## config.mk

```make
export PLATFORM = asap7
export DESIGN_NAME = regfile_wb_arbiter
export DESIGN_NICKNAME = d
export VERILOG_FILES = /design/src/rtl/regfile_pkg.sv /design/src/rtl/regsel_decoder.sv /design/src/rtl/regfile_wb_arbiter.sv
export SDC_FILE = /design/constraint.sdc
export NUM_CORES = 1
export LEC_CHECK = 0
export ABC_AREA = 1
export CAP_MARGIN = 10
export CORE_AREA = 2.5 2.5 13.6 13.8
export CORNER = BC
export CTS_CLUSTER_DIAMETER = 20
export DETAILED_ROUTE_END_ITERATION = 10
export DIE_AREA = 0 0 16.1 16.3
export DONT_BUFFER_PORTS = 1
export MAX_ROUTING_LAYER = M5
export PLACE_DENSITY = 0.68
export SLEW_MARGIN = 40
export SYNTH_ARGS = -nofsm -noshare
export SYNTH_HDL_FRONTEND = slang
export SYNTH_HIERARCHICAL = 1
export SYNTH_MINIMUM_KEEP_SIZE = 0
export SYNTH_SLANG_ARGS = --single-unit
```

## constraint.sdc

```tcl
# times in ps, capacitances in fF
create_clock -name clk -period 315 [get_ports clk]
set_clock_uncertainty 15 [all_clocks]
set_input_delay 0 -clock clk [delete_from_list [all_inputs] [get_ports clk]]
set_output_delay 0 -clock clk [all_outputs]
set_load 2 [all_outputs]
```

## src/rtl/regfile_pkg.sv

```systemverilog
// Shared definitions for the register-file writeback path.
//   NREG / ADDR_W / DATA_W : register file geometry
//   wb_src_e               : encoding of the writeback source (ALU = 0, MEM = 1)
//   STARVE_W / STARVE_SAT  : width and saturation value of the ALU denial counter
package regfile_pkg;

  localparam int NREG   = 32;
  localparam int ADDR_W = 5;
  localparam int DATA_W = 32;

  typedef enum logic {
    WB_SRC_ALU = 1'b0,
    WB_SRC_MEM = 1'b1
  } wb_src_e;

  localparam int             STARVE_W   = 3;
  localparam logic [STARVE_W-1:0] STARVE_SAT = 3'd7;

endpackage

```

## src/rtl/regsel_decoder.sv

```systemverilog
// Combinational register-select decoder.
// Turns a register address into a one-hot select vector. Address 0 decodes to
// all zeros because R0 is hardwired to zero; this keeps it reusable for the
// read-port selects as well as the write select.
//   addr : register address (ADDR_W bits)
//   sel  : one-hot select, or zero for addr 0 (NREG bits)
module regsel_decoder #(
  parameter int NREG   = 32,
  parameter int ADDR_W = 5
) (
  input  logic [ADDR_W-1:0] addr,
  output logic [NREG-1:0]   sel
);

  always_comb begin
    // NOTE: assign every bit before any conditional logic so no latch is inferred.
    sel = '0;
    for (int k = 1; k < NREG; k++) begin
      sel[k] = (addr == ADDR_W'(k));
    end
  end

endmodule

```

## src/rtl/regfile_wb_arbiter.sv

```systemverilog
// Writeback arbiter for the register file's single write port.
// Chooses between the ALU result path and the load path each cycle; loads win
// ties unless the ALU has been denied STARVE_MAX times in a row. The winner's
// destination is decoded to a one-hot Dselect and registered together with the
// write data, so the register file sees the write one cycle after the grant.
//   clk, reset                       : clock, asynchronous active-high reset
//   alu_valid/addr/data, alu_ready   : ALU writeback request and grant
//   mem_valid/addr/data, mem_ready   : load writeback request and grant
//   Dselect, dbus                    : registered write select and write data
//   wb_src                           : source of the current Dselect/dbus
//   starve_cnt                       : consecutive ALU denials
module regfile_wb_arbiter #(
  parameter int DATA_W     = 32,
  parameter int NREG       = 32,
  parameter int ADDR_W     = 5,
  parameter int STARVE_MAX = 3
) (
  input  logic              clk,
  input  logic              reset,
  input  logic              alu_valid,
  input  logic [ADDR_W-1:0] alu_addr,
  input  logic [DATA_W-1:0] alu_data,
  output logic              alu_ready,
  input  logic              mem_valid,
  input  logic [ADDR_W-1:0] mem_addr,
  input  logic [DATA_W-1:0] mem_data,
  output logic              mem_ready,
  output logic [NREG-1:0]   Dselect,
  output logic [DATA_W-1:0] dbus,
  output logic              wb_src,
  output logic [2:0]        starve_cnt
);

  import regfile_pkg::*;

  logic [STARVE_W-1:0] starve_q;
  logic                starve_hit;
  logic                grant;
  wb_src_e             sel_src;
  logic [ADDR_W-1:0]   sel_addr;
  logic [DATA_W-1:0]   sel_data;
  logic [NREG-1:0]     dec_sel;

  assign starve_hit = (starve_q >= STARVE_W'(STARVE_MAX));

  // Grants are combinational so a requester can be replaced every cycle.
  // Both readies are forced low during reset.
  always_comb begin
    mem_ready = !reset && mem_valid && (!alu_valid || !starve_hit);
    alu_ready = !reset && alu_valid && (!mem_valid || starve_hit);
    grant     = alu_ready || mem_ready;
    sel_src   = mem_ready ? WB_SRC_MEM : WB_SRC_ALU;
    sel_addr  = mem_ready ? mem_addr : alu_addr;
    sel_data  = mem_ready ? mem_data : alu_data;
  end

  regsel_decoder #(
    .NREG   (NREG),
    .ADDR_W (ADDR_W)
  ) u_dec (
    .addr (sel_addr),
    .sel  (dec_sel)
  );

  always_ff @(posedge clk or posedge reset) begin
    if (reset) begin
      Dselect  <= '0;
      dbus     <= '0;
      wb_src   <= WB_SRC_ALU;
      starve_q <= '0;
    end else begin
      // NOTE: non-blocking assignments so every register samples pre-edge values.
      // Dselect is a one-cycle strobe; dbus/wb_src hold when nothing is granted.
      Dselect <= grant ? dec_sel : '0;
      if (grant) begin
        dbus   <= sel_data;
        wb_src <= sel_src;
      end
      // Counts only cycles where the ALU asked and lost; any other cycle resets it.
      if (alu_valid && !alu_ready) begin
        starve_q <= (starve_q == STARVE_SAT) ? starve_q : starve_q + 1'b1;
      end else begin
        starve_q <= '0;
      end
    end
  end

  assign starve_cnt = starve_q;

endmodule

```

==> results by stage, run 1 <==
Status:
- The run finished, with violations left.
- The checks that failed: negative hold slack.

Worst setup path:
- The kind of start point of the critical path is a flop.
- Of all nets on the critical path, the largest fanout is 29.
- In this design, the stage delay of the slowest critical-path cell is 52 ps.
- The signal on the critical path passes through OAI21x1, AOI21x1, BUFx3, AOI21x1, BUFx2, AOI21x1, BUFx2, BUFx2, BUFx2.
- For this design, the slowest cell found on the critical path is DFFASRHQNx1.
- By instance count, the cell type seen most on the critical path is BUFx2.
- The arrival time at the worst endpoint is 310 ps.
- The nature of the critical path endpoint is a flop.
- The type of the setup path with the least slack is reg2reg.
- Data on the critical path is required at its endpoint by 332 ps.

Layout:
- The area growth from synthesis to layout is 36.54%.
- The area taken by flip-flops and latches is 25.78 µm².
- The repair_antennas step left the layout with diodes totalling 0.
- Counting the fill cells in the layout gives 581.
- Cells with a size suffix above 1 make up 49.86% of the layout.
- The multi-input combinational cells in the finished layout cover a total of 26.26 µm².
- After the last flow step, the layout net total stands at 791.

Timing:
- The total count of max-transition violations in the final report was 0.
- Dividing the final minimum period by the clock period gives 92.82%.
- The worst-case hold slack is -5.275 ps.
- The hold violation total from the final report is 33.
- For the pin with the worst max-slew slack, the measured transition is 150.0 ps.
- Setup repair after global routing left no endpoint under its margin.
- Summed over all failing endpoints, the final setup total negative slack is 0 ps.
- For this run, the top clock speed supported by timing is 3.420 GHz.
- The count of endpoints failing setup in the final report is 0.
- The worst pin sits at a relative slew slack of 53.13%.
- The final critical delay including setup and external delays is 292.4 ps.

GRT:
- For this run, the total global-route usage over all layers was measured as 9.112%.
- The overflow left after global routing is 0.
- The number of global-route vias before repair is 4127.
- Entering global routing, the biggest net connects 58 pins.
- The global-route wire length before repair is 2.357 mm.

Logic synthesis:
- The post-synthesis area per instance is 0.1453 µm².
- The instance count of the mapped netlist is 414.
- After synthesis the cells add up to 60.17 µm².
- The distinct cell type count of the synthesized netlist is 24.
- Yosys printed 33 warnings.
- The synthesized design contains 68 register bits.
- The share of the yosys chip area belonging to registers is 42.84%.

Drt:
- The post-detailed-route via-to-cell ratio is 6.276.
- Before antenna repair, the detailed router went through 4 iterations.
- In this run the remaining antenna-violating nets after routing total 0.
- In the routed design, unresolved DRC markers number 0.
- In this run, the number of DRC markers left after iteration 0 of detailed routing was 99.
- The final wirelength is 1.749 mm.
- The detailed router placed 5021 vias in this run.
- The routed wire length per instance is 2.186 µm.

Clock network:
- The CTS tree is done.
- The number of clock buffers added by TritonCTS is 9.
- The number of buffers on the longest clock path is 2.
- Clock-pin slew was measured on the worst setup and hold paths at 18 ps.
- In this run the clock root is driven by a BUFx4.
- The clock latency on the worst-skew pair is 46 ps.
- Clock tree synthesis found a total of 68 sinks.
- The H-tree level count is 3.

Floorplan:
- The die is 16.30 µm tall.
- The total I/O pin count is 148.
- The initial core utilization is 49.34%.
- The die covers 262.4 µm².
- Row generation in the floorplan step produced 41 rows.
- From left edge to right edge, the die measures 16.10 µm.
- After floorplanning, the core was sized to cover 121.9 µm².

Placement:
- Summed over all nets, the half-perimeter wirelength after detailed placement is 1.113 mm.
- The last weighted congestion value of the routability-driven placer is 0.5782.
- The number of buffers inserted by port buffering is 0.

Power:
- Across the VDD grid, the largest voltage drop is 6.860 mV.
- The analysis attributes to cell leakage a power of 0.03805 µW.
- Power spread over the standard cell area amounts to 10320 nW/µm².
- The total power of the final layout is 848.2 µW.

Worst hold path:
- The tightest min-delay check is of the in2reg type.

Flow run:
- Max-cap violations in this run came to 0.
==> metal layers <==
layer / wire length [µm] / GRT usage (%) / vias up
M1: - / - / 1854
M2: 578 / 14.45 / 2713
M3: 849 / 13.07 / 362
M4: 190 / 3.504 / 92
M5: 130 / 3.441 / 0
M6: 0 / - / 0
M7: 0 / - / -
==> worst max-delay path, delay by kind of cell, from the launching register on <==
family                 cells  cell delay, ps
buffers and inverters      5             104
AOI/OAI and AO/OA          4              82
DFF                        1              52
==> layout make-up <==
cell class | instances | area share (%)
multi-input cells | 227 | 31.96
flip-flops and latches | 68 | 31.38
repair buffers | 256 | 23.00
inverters | 82 | 4.685
tie cells | 69 | 3.673
well taps | 82 | 2.910
clock buffers | 14 | 2.201
clock inverters | 2 | 0.1952
==> per-stage QoR <==
stage	util, %	instance area (µm²)	setup slack [ps]	instances	hold slack, ps
2_1_floorplan	-	63.10	71.33	481	-15.67
3_3_place_gp	50.93	62.11	44.76	536	-15.24
3_5_place_dp	50.93	62.11	38.39	536	-14.82
4_1_cts	59.30	72.32	30.10	665	-50.55
5_1_grt	67.37	82.16	18.43	800	-6.199
6_report	67.37	82.16	22.63	800	-5.275
==> sequential cells by signal, indices dropped and copies added (netlist names) <==
| name | cells |
|---|---|
| wb_src | 1 |
| starve_cnt | 3 |
| Dselect | 32 |
| dbus | 32 |
==> what timing repair did <==
item	in CTS	in global routing
setup buffers	0	0
gates resized for setup	0	0
hold buffers	113	135
hold endpoints to repair	98	52
endpoints found under the setup margin	0	0
==> where the power goes <==
part | leakage (µW) | internal (µW) | switching, µW | total (µW)
Clock | 0.00160 | 146 | 118 | 265
Combinational | 0.0289 | 143 | 163 | 306
Sequential | 0.00754 | 263 | 15.1 | 278
==> cells in the mapped netlist <==
cell	count	area [µm²]
TIEHIx1	1	0.04374
AND2x2	32	2.799
BUFx3	4	0.3499
AND3x1	2	0.1750
AO21x2	1	0.1021
INVx5	1	0.1021
OAI21x1	39	4.549
INVx2	5	0.2916
INVx3	3	0.2187
BUFx2	14	1.021
NOR2x1	10	0.8748
NOR2x2	1	0.1458
NAND2x1	7	0.6124
OA211x2	32	3.732
DFFASRHQNx1	68	25.78
AOI21x1	66	7.698
INVx4	1	0.08748
INVx1	72	3.149
AO21x1	3	0.2624
BUFx12f	3	0.7873
TIELOx1	1	0.04374
NOR3x1	24	3.849
BUFx6f	14	2.041
NAND2x2	10	1.458
==> cell usage in the layout, fill, tap and decap left out <==
master	netlist	final
AO21x1	3	3
OA211x2	32	32
AOI21x1	66	66
BUFx3	4	6
INVx3	3	4
NOR3x1	24	24
OAI21x1	39	39
BUFx6f	14	2
INVx2	5	5
BUFx12	0	2
BUFx8	0	2
INVx1	72	72
DFFASRHQNx1	68	68
AO21x2	1	1
NAND2x2	10	10
AND3x1	2	2
INVx4	1	2
BUFx4	0	9
AND2x2	32	32
TIELOx1	1	1
TIEHIx1	1	68
NAND2x1	7	7
BUFx2	14	249
NOR2x2	1	1
INVx5	1	1
NOR2x1	10	10
==> cells by family (layout without fill, tap and decap cells) <==
family | after synthesis | after routing | share of synthesized area (%)
AOI/OAI and AO/OA | 141 | 141 | 27.16
DFF | 68 | 68 | 42.84
buffers and inverters | 117 | 354 | 13.38
and+or+nand+nor | 86 | 86 | 16.48
other | 2 | 69 | 0.1454
==> final timing paths <==
kind | from | endpoint | slack (ps) | cells past startpoint
worst min register to register | starve_cnt[0]$_DFFE_PP0P_ | starve_cnt[1]$_DFFE_PP0P_ | 41 | 2
worst max register to register | starve_cnt[2]$_DFFE_PP0P_ | dbus[0]$_DFFE_PP0P_ | 23 | 9
worst max-delay path | starve_cnt[2]$_DFFE_PP0P_ | dbus[0]$_DFFE_PP0P_ | 23 | 9
min in group asynchronous | reset | dbus[2]$_DFFE_PP0P_ | 26 | 6
worst min-delay path | alu_data[10] | dbus[10]$_DFFE_PP0P_ | -5 | 7
max in group asynchronous | reset | Dselect[5]$_DFF_PP0_ | 227 | 6
(Power assumes the default switching activity.)
==> run 2: changes to the inputs <==
==> constraint.sdc (replaced) <==
# times in ps, capacitances in fF
create_clock -name clk -period 350 [get_ports clk]
set_clock_uncertainty 15 [all_clocks]
set_input_delay 0 -clock clk [delete_from_list [all_inputs] [get_ports clk]]
set_output_delay 0 -clock clk [all_outputs]
set_load 2 [all_outputs]
==> run 2 against run 1 <==
Against the previous run: the run still ends with negative hold slack unresolved; sequential power fell by 10%; utilization down 0.060 points; wire length down 5.0%; clock-buffer cell count did not move; non-clock buffer count down 4; power down 9.5%; fmax shrank 3.5%; via count shrank 2.7%; combinational power is 10% lower; critical endpoint is now Dselect[20]$_DFF_PP0_.
==> results by stage, run 2 (synthesis results as in run 1) <==
Power:
- For this design the total switching power over the nets is 264.1 µW.
- The power share of the sequential group is 32.5%.
- Internal power comes to 503.2 µW.
- The largest voltage drop on the vdd net is 6.105 mV.
- The relative contribution of the clock network to total power is 31.7%.
- Combinational cells account for 35.8% of the total power.
- The switching share of power is 34.41%.
- Power spread over the standard cell area amounts to 9348 nW/µm².
- The leakage power figure is 0.03803 µW.

Clock network:
- The clock drives 68 sinks.
- The number of gates resized after CTS was 0.
- After clock tree synthesis, the clock-pin slew on the worst setup and hold paths is 18 ps.
- TritonCTS built the clock tree.
- In this run, CTS created clock tree buffers numbering 9.
- The H-tree was split into 3 levels.
- The root buffer cell chosen for the clock tree is BUFx4.
- The clock latency on the worst-skew pair is 45 ps.
- The number of hold buffers added after CTS is 111.
- After clock tree synthesis, the setup repair step added 0 buffers.
- Counting along the longest clock path gives a buffer depth of 2.

Worst setup path:
- Traced cell by cell, the critical path runs through OAI21x1, AOI21x1, BUFx3, NAND2x1, OAI21x1, BUFx3, NAND2x2, NOR2x1, BUFx2, OA211x2.
- The worst setup path is captured at a flop.
- In this run the register-to-register setup slack is 47 ps.
- The type of the setup path with the least slack is reg2reg.
- The largest incremental delay on the critical path is 53 ps.
- Data on the critical path is required at its endpoint by 377 ps.
- STA classifies the critical path startpoint as a flop.
- On the critical path, the stage with the largest delay is an instance of DFFASRHQNx1.
- The largest driver fanout on the critical path is 13.
- STA puts the critical path data arrival time at 330 ps.

Timing:
- The post-route setup TNS is 0 ps.
- Headroom to the max-slew limit came out at 50.42%.
- Counting I/O delays and the setup requirement, the final critical path takes 302.9 ps.
- The total count of max-transition violations in the final report is 0.
- The worst-case hold slack is -6.218 ps.
- Of the available clock period, the critical path in the final layout requires 86.55%.
- The count of endpoints failing setup in the final report is 0.
- In the post-route analysis, the smallest setup slack over all paths is 47.08 ps.
- The highest achievable clock rate is 3.301 GHz.
- Setup repair after global routing left no endpoint under its margin.
- The hold violation total from the final report is 46.
- The transition time at the pin with the least slew margin is 158.7 ps.

Worst hold path:
- The worst min-delay path class is in2reg.

Layout:
- The final cell count without fillers is 796.
- The area growth from synthesis to layout is 36.42%.
- The number of diodes is 0.
- At the end of the flow, the number of nets in the layout was 787.
- Cells with a size suffix above 1 make up 49.58% of the layout.
- The post-route cell area is 82.09 µm².
- The library cells used most frequently in the layout, excluding fill and tap cells, are BUFx2 (245), INVx1 (72), DFFASRHQNx1 (68), TIEHIx1 (68), AOI21x1 (66).
- The library cell used most frequently in the layout, excluding fill and tap cells, is BUFx2.

Status:
- The flow ran to the end, but the final reports show violations.
- The checks that failed: negative hold slack.

GRT:
- The global-route track usage on M2 is 13.36%.
- The global-route wire length before repair is 2.254 mm.
- The routing layer with the top usage in global route is M2.
- The number of global-route vias before repair is 4006.
- Summed over all layers, the global routing overflow is 0.
- The maximum number of pins on one net before global-route repair is 84.
- Across every metal layer, demand over resource in global routing totals 8.757%.
- The M3 track utilization from global routing is 12.24%.
- The global routing usage on M4 is 4.195%.

Drt:
- The total via count after detailed routing is 4884.
- The first detailed-routing pass ran for 4 iterations.
- The number of DRC markers in iteration 0 is 98.
- The final wirelength is 1.662 mm.
- The post-detailed-route DRC marker count is 0.
- The routed wire length per instance is 2.088 µm.
- In this run the remaining antenna-violating nets after routing total 0.
- In the routed layout, each cell is associated on average with a via count of 6.136.

Floorplan:
- The core region is 121.9 µm².
- The full die area is 262.4 µm².
- The die width is 16.10 µm.
- The number of rows in the core area is 41.
- The die is 16.30 µm tall.
- For this design the top-level I/O count stands at 148.
- The initial core utilization is 49.34%.

Placement:
- The placed standard-cell area is 61.97 µm².
- The post-placement worst setup slack is 66.37 ps.
- Routability-driven placement finished with a final weighted congestion of 0.5957.
- Detailed placement ended at an HPWL of 1.076 mm.
- The number of buffers inserted by port buffering is 0.
- The post-placement cell count is 535.

Flow run:
- The tool flagged a number of max-cap violations equal to 0.
[run 2: cell count changes in the layout (fill, tap and decap cells not counted), sizes merged]
cell / before / now
BUF: 270 / 266
[run 2: final cells by class]
class	instances	area, µm²
Fill cell	600	39.86
Multi-Input combinational cell	227	26.26
Sequential cell	68	25.78
Timing Repair Buffer	252	18.78
Inverter	82	3.849
Tie cell	69	3.018
Tap cell	82	2.391
Clock buffer	14	1.866
Clock inverter	2	0.1458
[run 2: critical path: cells and delay by family, from the launching register on]
family          cells  cell delay, ps
compound gates      4              93
simple gates        3              46
flops               1              53
buf+inv             3              83
[run 2: per-stage QoR]
step           utilization, %  power, µW
3_5_place_dp            50.81      412.7
3_3_place_gp            50.81      410.7
4_1_cts                 59.10      703.0
5_1_grt                 67.31      793.7
6_report                67.31      767.3
2_1_floorplan               -      414.2
[run 2: power by group through the flow]
stage | registers (µW) | logic (µW) | clock network (µW)
floorplan | 253 | 161 | 0
global placement | 254 | 157 | 0
detailed placement | 255 | 158 | 0
CTS | 249 | 207 | 247
global route | 250 | 288 | 255
finish | 249 | 275 | 243
[run 2: routing by layer]
layer | share of wire, % | wire length (µm)
M6 | 0 | 0
M4 | 13 | 214
M2 | 32 | 536
M5 | 7.5 | 125
M7 | 0 | 0
M3 | 47 | 786
[run 2: worst paths after layout]
check	start	to	cells past startpoint
min reg2reg	wb_src$_DFFE_PP0P_	wb_src$_DFFE_PP0P_	2
min	alu_data[23]	dbus[23]$_DFFE_PP0P_	7
min in group asynchronous	reset	dbus[13]$_DFFE_PP0P_	7
max reg2reg	starve_cnt[0]$_DFFE_PP0P_	Dselect[20]$_DFF_PP0_	10
max	starve_cnt[0]$_DFFE_PP0P_	Dselect[20]$_DFF_PP0_	10
max in group asynchronous	reset	Dselect[27]$_DFF_PP0_	8
==> run 3: changes to the inputs <==
--- a/config.mk
+++ b/config.mk
@@ -7,11 +7,11 @@
 export LEC_CHECK = 0
 export ABC_AREA = 1
 export CAP_MARGIN = 10
-export CORE_AREA = 2.5 2.5 13.6 13.8
+export CORE_AREA = 1 1 12.1 12.3
 export CORNER = BC
 export CTS_CLUSTER_DIAMETER = 20
 export DETAILED_ROUTE_END_ITERATION = 10
-export DIE_AREA = 0 0 16.1 16.3
+export DIE_AREA = 0 0 13.1 13.3
 export DONT_BUFFER_PORTS = 1
 export MAX_ROUTING_LAYER = M5
 export PLACE_DENSITY = 0.68
==> run 3 against run 2 <==
Against the previous run: the flow still finishes with violations (negative hold slack); fmax increased by 5.2%; worst setup slack improved by 15 ps; power decreased by 1.5%; wire length decreased by 10%; flip-flop and latch count unchanged.
==> results by stage, run 3 (synthesis results as in run 1) <==
Layout:
- The post-route cell area is 81.75 µm².
- At the end of the flow the core is filled with cells to 66.71%.
- Relative to the synthesized area, the layout overhead comes to 35.86%.
- The count of nets after finishing is 787.
- The area taken by flip-flops and latches is 25.78 µm².
- Cells with a size suffix above 1 make up 49.51% of the layout.
- The commonest non-fill, non-tap cell in the layout is BUFx2.
- The area taken by multi-input logic gates is 26.26 µm².
- The library cells used most frequently in the layout, excluding fill and tap cells, are BUFx2 (246), INVx1 (72), DFFASRHQNx1 (68), TIEHIx1 (68), AOI21x1 (66).
- The repair_antennas step left the layout with diodes totalling 0.
- The layout has 620 filler cells.

Timing:
- Setup violations remaining at the end of the flow were counted as 0.
- The total count of max-transition violations in the final report was 0.
- The final cycle utilization of the critical path is 82.26%.
- Setup total negative slack on the finished layout was measured at 0 ps.
- The highest achievable clock rate is 3.474 GHz.
- The worst-case hold slack is -4.005 ps.
- The hold violation total from the final report is 36.
- The final critical delay including setup and external delays is 287.9 ps.
- The transition time at the pin with the least slew margin is 152.2 ps.
- Setup repair after global routing left no endpoint under its margin.
- The worst slew slack as a fraction of its limit is 52.43%.

Placement:
- The number of buffers inserted by port buffering is 0.
- The placed standard-cell area is 61.97 µm².
- The detailed placement HPWL is 876.8 µm.
- The last weighted congestion value of the routability-driven placer is 0.5627.

Drt:
- For this block, the initial DRC count from the detailed router was 139.
- Dividing the detail-routed wire length by the instance count gives 1.872 µm.
- Across all layers, the routed design uses 4897 vias.
- The final wirelength is 1.488 mm.
- The post-detailed-route DRC marker count is 0.
- The first detailed-routing pass took 4 iterations.
- Using the TritonRoute via totals, the vias-per-cell ratio works out to 6.160.
- The count of antenna-violating nets left after detailed routing is 0.

GRT:
- After global routing the overflow that remains totals 0.
- Entering global routing, the biggest net connects 74 pins.
- The global-route wire length before repair is 2.048 mm.
- The number of global-route vias before repair is 4186.
- Global routing consumed, over all layers together, 11.99% of the routing resources.

Power:
- For this design the ratio of total power to cell area is 9248 nW/µm².
- The part of the power in combinational logic is 35.9%.
- The internal portion of the total power is 498.4 µW.
- In this run the power spent charging and discharging nets is 257.6 µW.
- The relative contribution of the clock network to total power is 31.1%.
- The power share of the sequential group is 33.0%.
- The total power of the final layout is 756.0 µW.
- The worst-case IR drop observed on VDD is 5.978 mV.
- The analysis attributes to cell leakage a power of 0.03767 µW.
- Of the total power, the share spent switching nets is 34.07%.

Flow run:
- The count of max-cap constraint violations is 0.

Floorplan:
- The number of rows in the core area is 41.
- For this configuration, the core starts out at a cell density of 49.10%.
- The die width is 13.10 µm.
- The die is 13.30 µm tall.
- The full die area is 174.2 µm².
- The core outline area is 122.5 µm².
- Pin placement for this block handled 148 I/O pins.

Worst setup path:
- STA classifies the critical path endpoint as a flop.
- For the worst setup path, the data required time is 376 ps.
- At the worst endpoint, the arrival time is 314 ps.
- The largest driver fanout on the critical path is 12.
- The worst setup path is of the reg2reg kind.
- STA classifies the critical path startpoint as a flop.

Clock network:
- The H-tree level count is 3.
- TritonCTS built the clock tree.
- The clock latency on the worst-skew pair is 45 ps.
- The number of buffers on the longest clock path is 2.
- The root buffer selected by CTS is BUFx4.
- Clock tree synthesis inserted a total of 9 buffers.
- The register clock-pin slew on the reported worst setup and hold paths is 17 ps.
- The total setup buffers inserted after CTS is 0.
- The clock net in this run drives a total of 68 sinks.

Worst hold path:
- The worst min-delay path class is in2reg.

Status:
- The run finished, with violations left.
- The final reports fail on negative hold slack.
==> run 3: metrics by stage <==
step                      worst slack (ps)  cells
final                                62.11    795
after CTS                            67.12    662
after global routing                 51.63    795
after floorplan                      106.3    481
after global placement               80.26    535
after detailed placement             75.40    535
==> run 3: path summary, 6_finish.rpt <==
path                            depth (start not counted)                     to  slack, ps                       from
worst max-delay path                                    8  Dselect[27]$_DFF_PP0_         62  starve_cnt[0]$_DFFE_PP0P_
worst min-delay path                                    7   dbus[14]$_DFFE_PP0P_         -4               alu_data[14]
worst max register to register                          8  Dselect[27]$_DFF_PP0_         62  starve_cnt[0]$_DFFE_PP0P_
worst min register to register                          2     wb_src$_DFFE_PP0P_         41         wb_src$_DFFE_PP0P_
max in group asynchronous                               6  Dselect[25]$_DFF_PP0_        254                      reset
min in group asynchronous                               6   dbus[18]$_DFFE_PP0P_         16                      reset
==> run 3: cell type report <==
class	count	area share, %
multi-input combinational	227	32.12
clock buffer	15	2.354
tie	69	3.692
sequential	68	31.53
tap	82	2.925
inverter	82	4.708
timing repair buffer	252	22.67
==> run 3: routing by layer <==
| layer | global-route usage (%) | part of all wire (%) | wire [µm] | vias to the layer above |
|---|---|---|---|---|
| M7 | - | 0 | 0 | - |
| M6 | - | 0 | 0 | 0 |
| M5 | 4.176 | 5.1 | 76 | 0 |
| M4 | 3.456 | 11 | 163 | 87 |
| M3 | 17.35 | 50 | 751 | 337 |
| M2 | 20.58 | 33 | 497 | 2628 |
| M1 | - | - | - | 1845 |
==> run 3: power groups by stage <==
stage	combinational [µW]	clock, µW	sequential (µW)
after floorplan	161	0	253
after global placement	154	0	254
after detailed placement	156	0	255
after CTS	204	236	249
after global routing	283	245	251
final	271	235	250
==> run 3: repair_timing <==
item | 4_1_cts | 5_1_grt
resized for setup | 0 | 0
endpoints found under the hold margin | 105 | 53
hold buffers | 112 | 133
==> run 3: worst max-delay path, cell delays in order (launching register included) <==
cell         delay, ps
DFFASRHQNx1         54
OAI21x1             22
AOI21x1             35
NAND2x1             22
OAI21x1             31
NAND2x2             37
NOR3x1              19
BUFx2               17
OA211x2             26
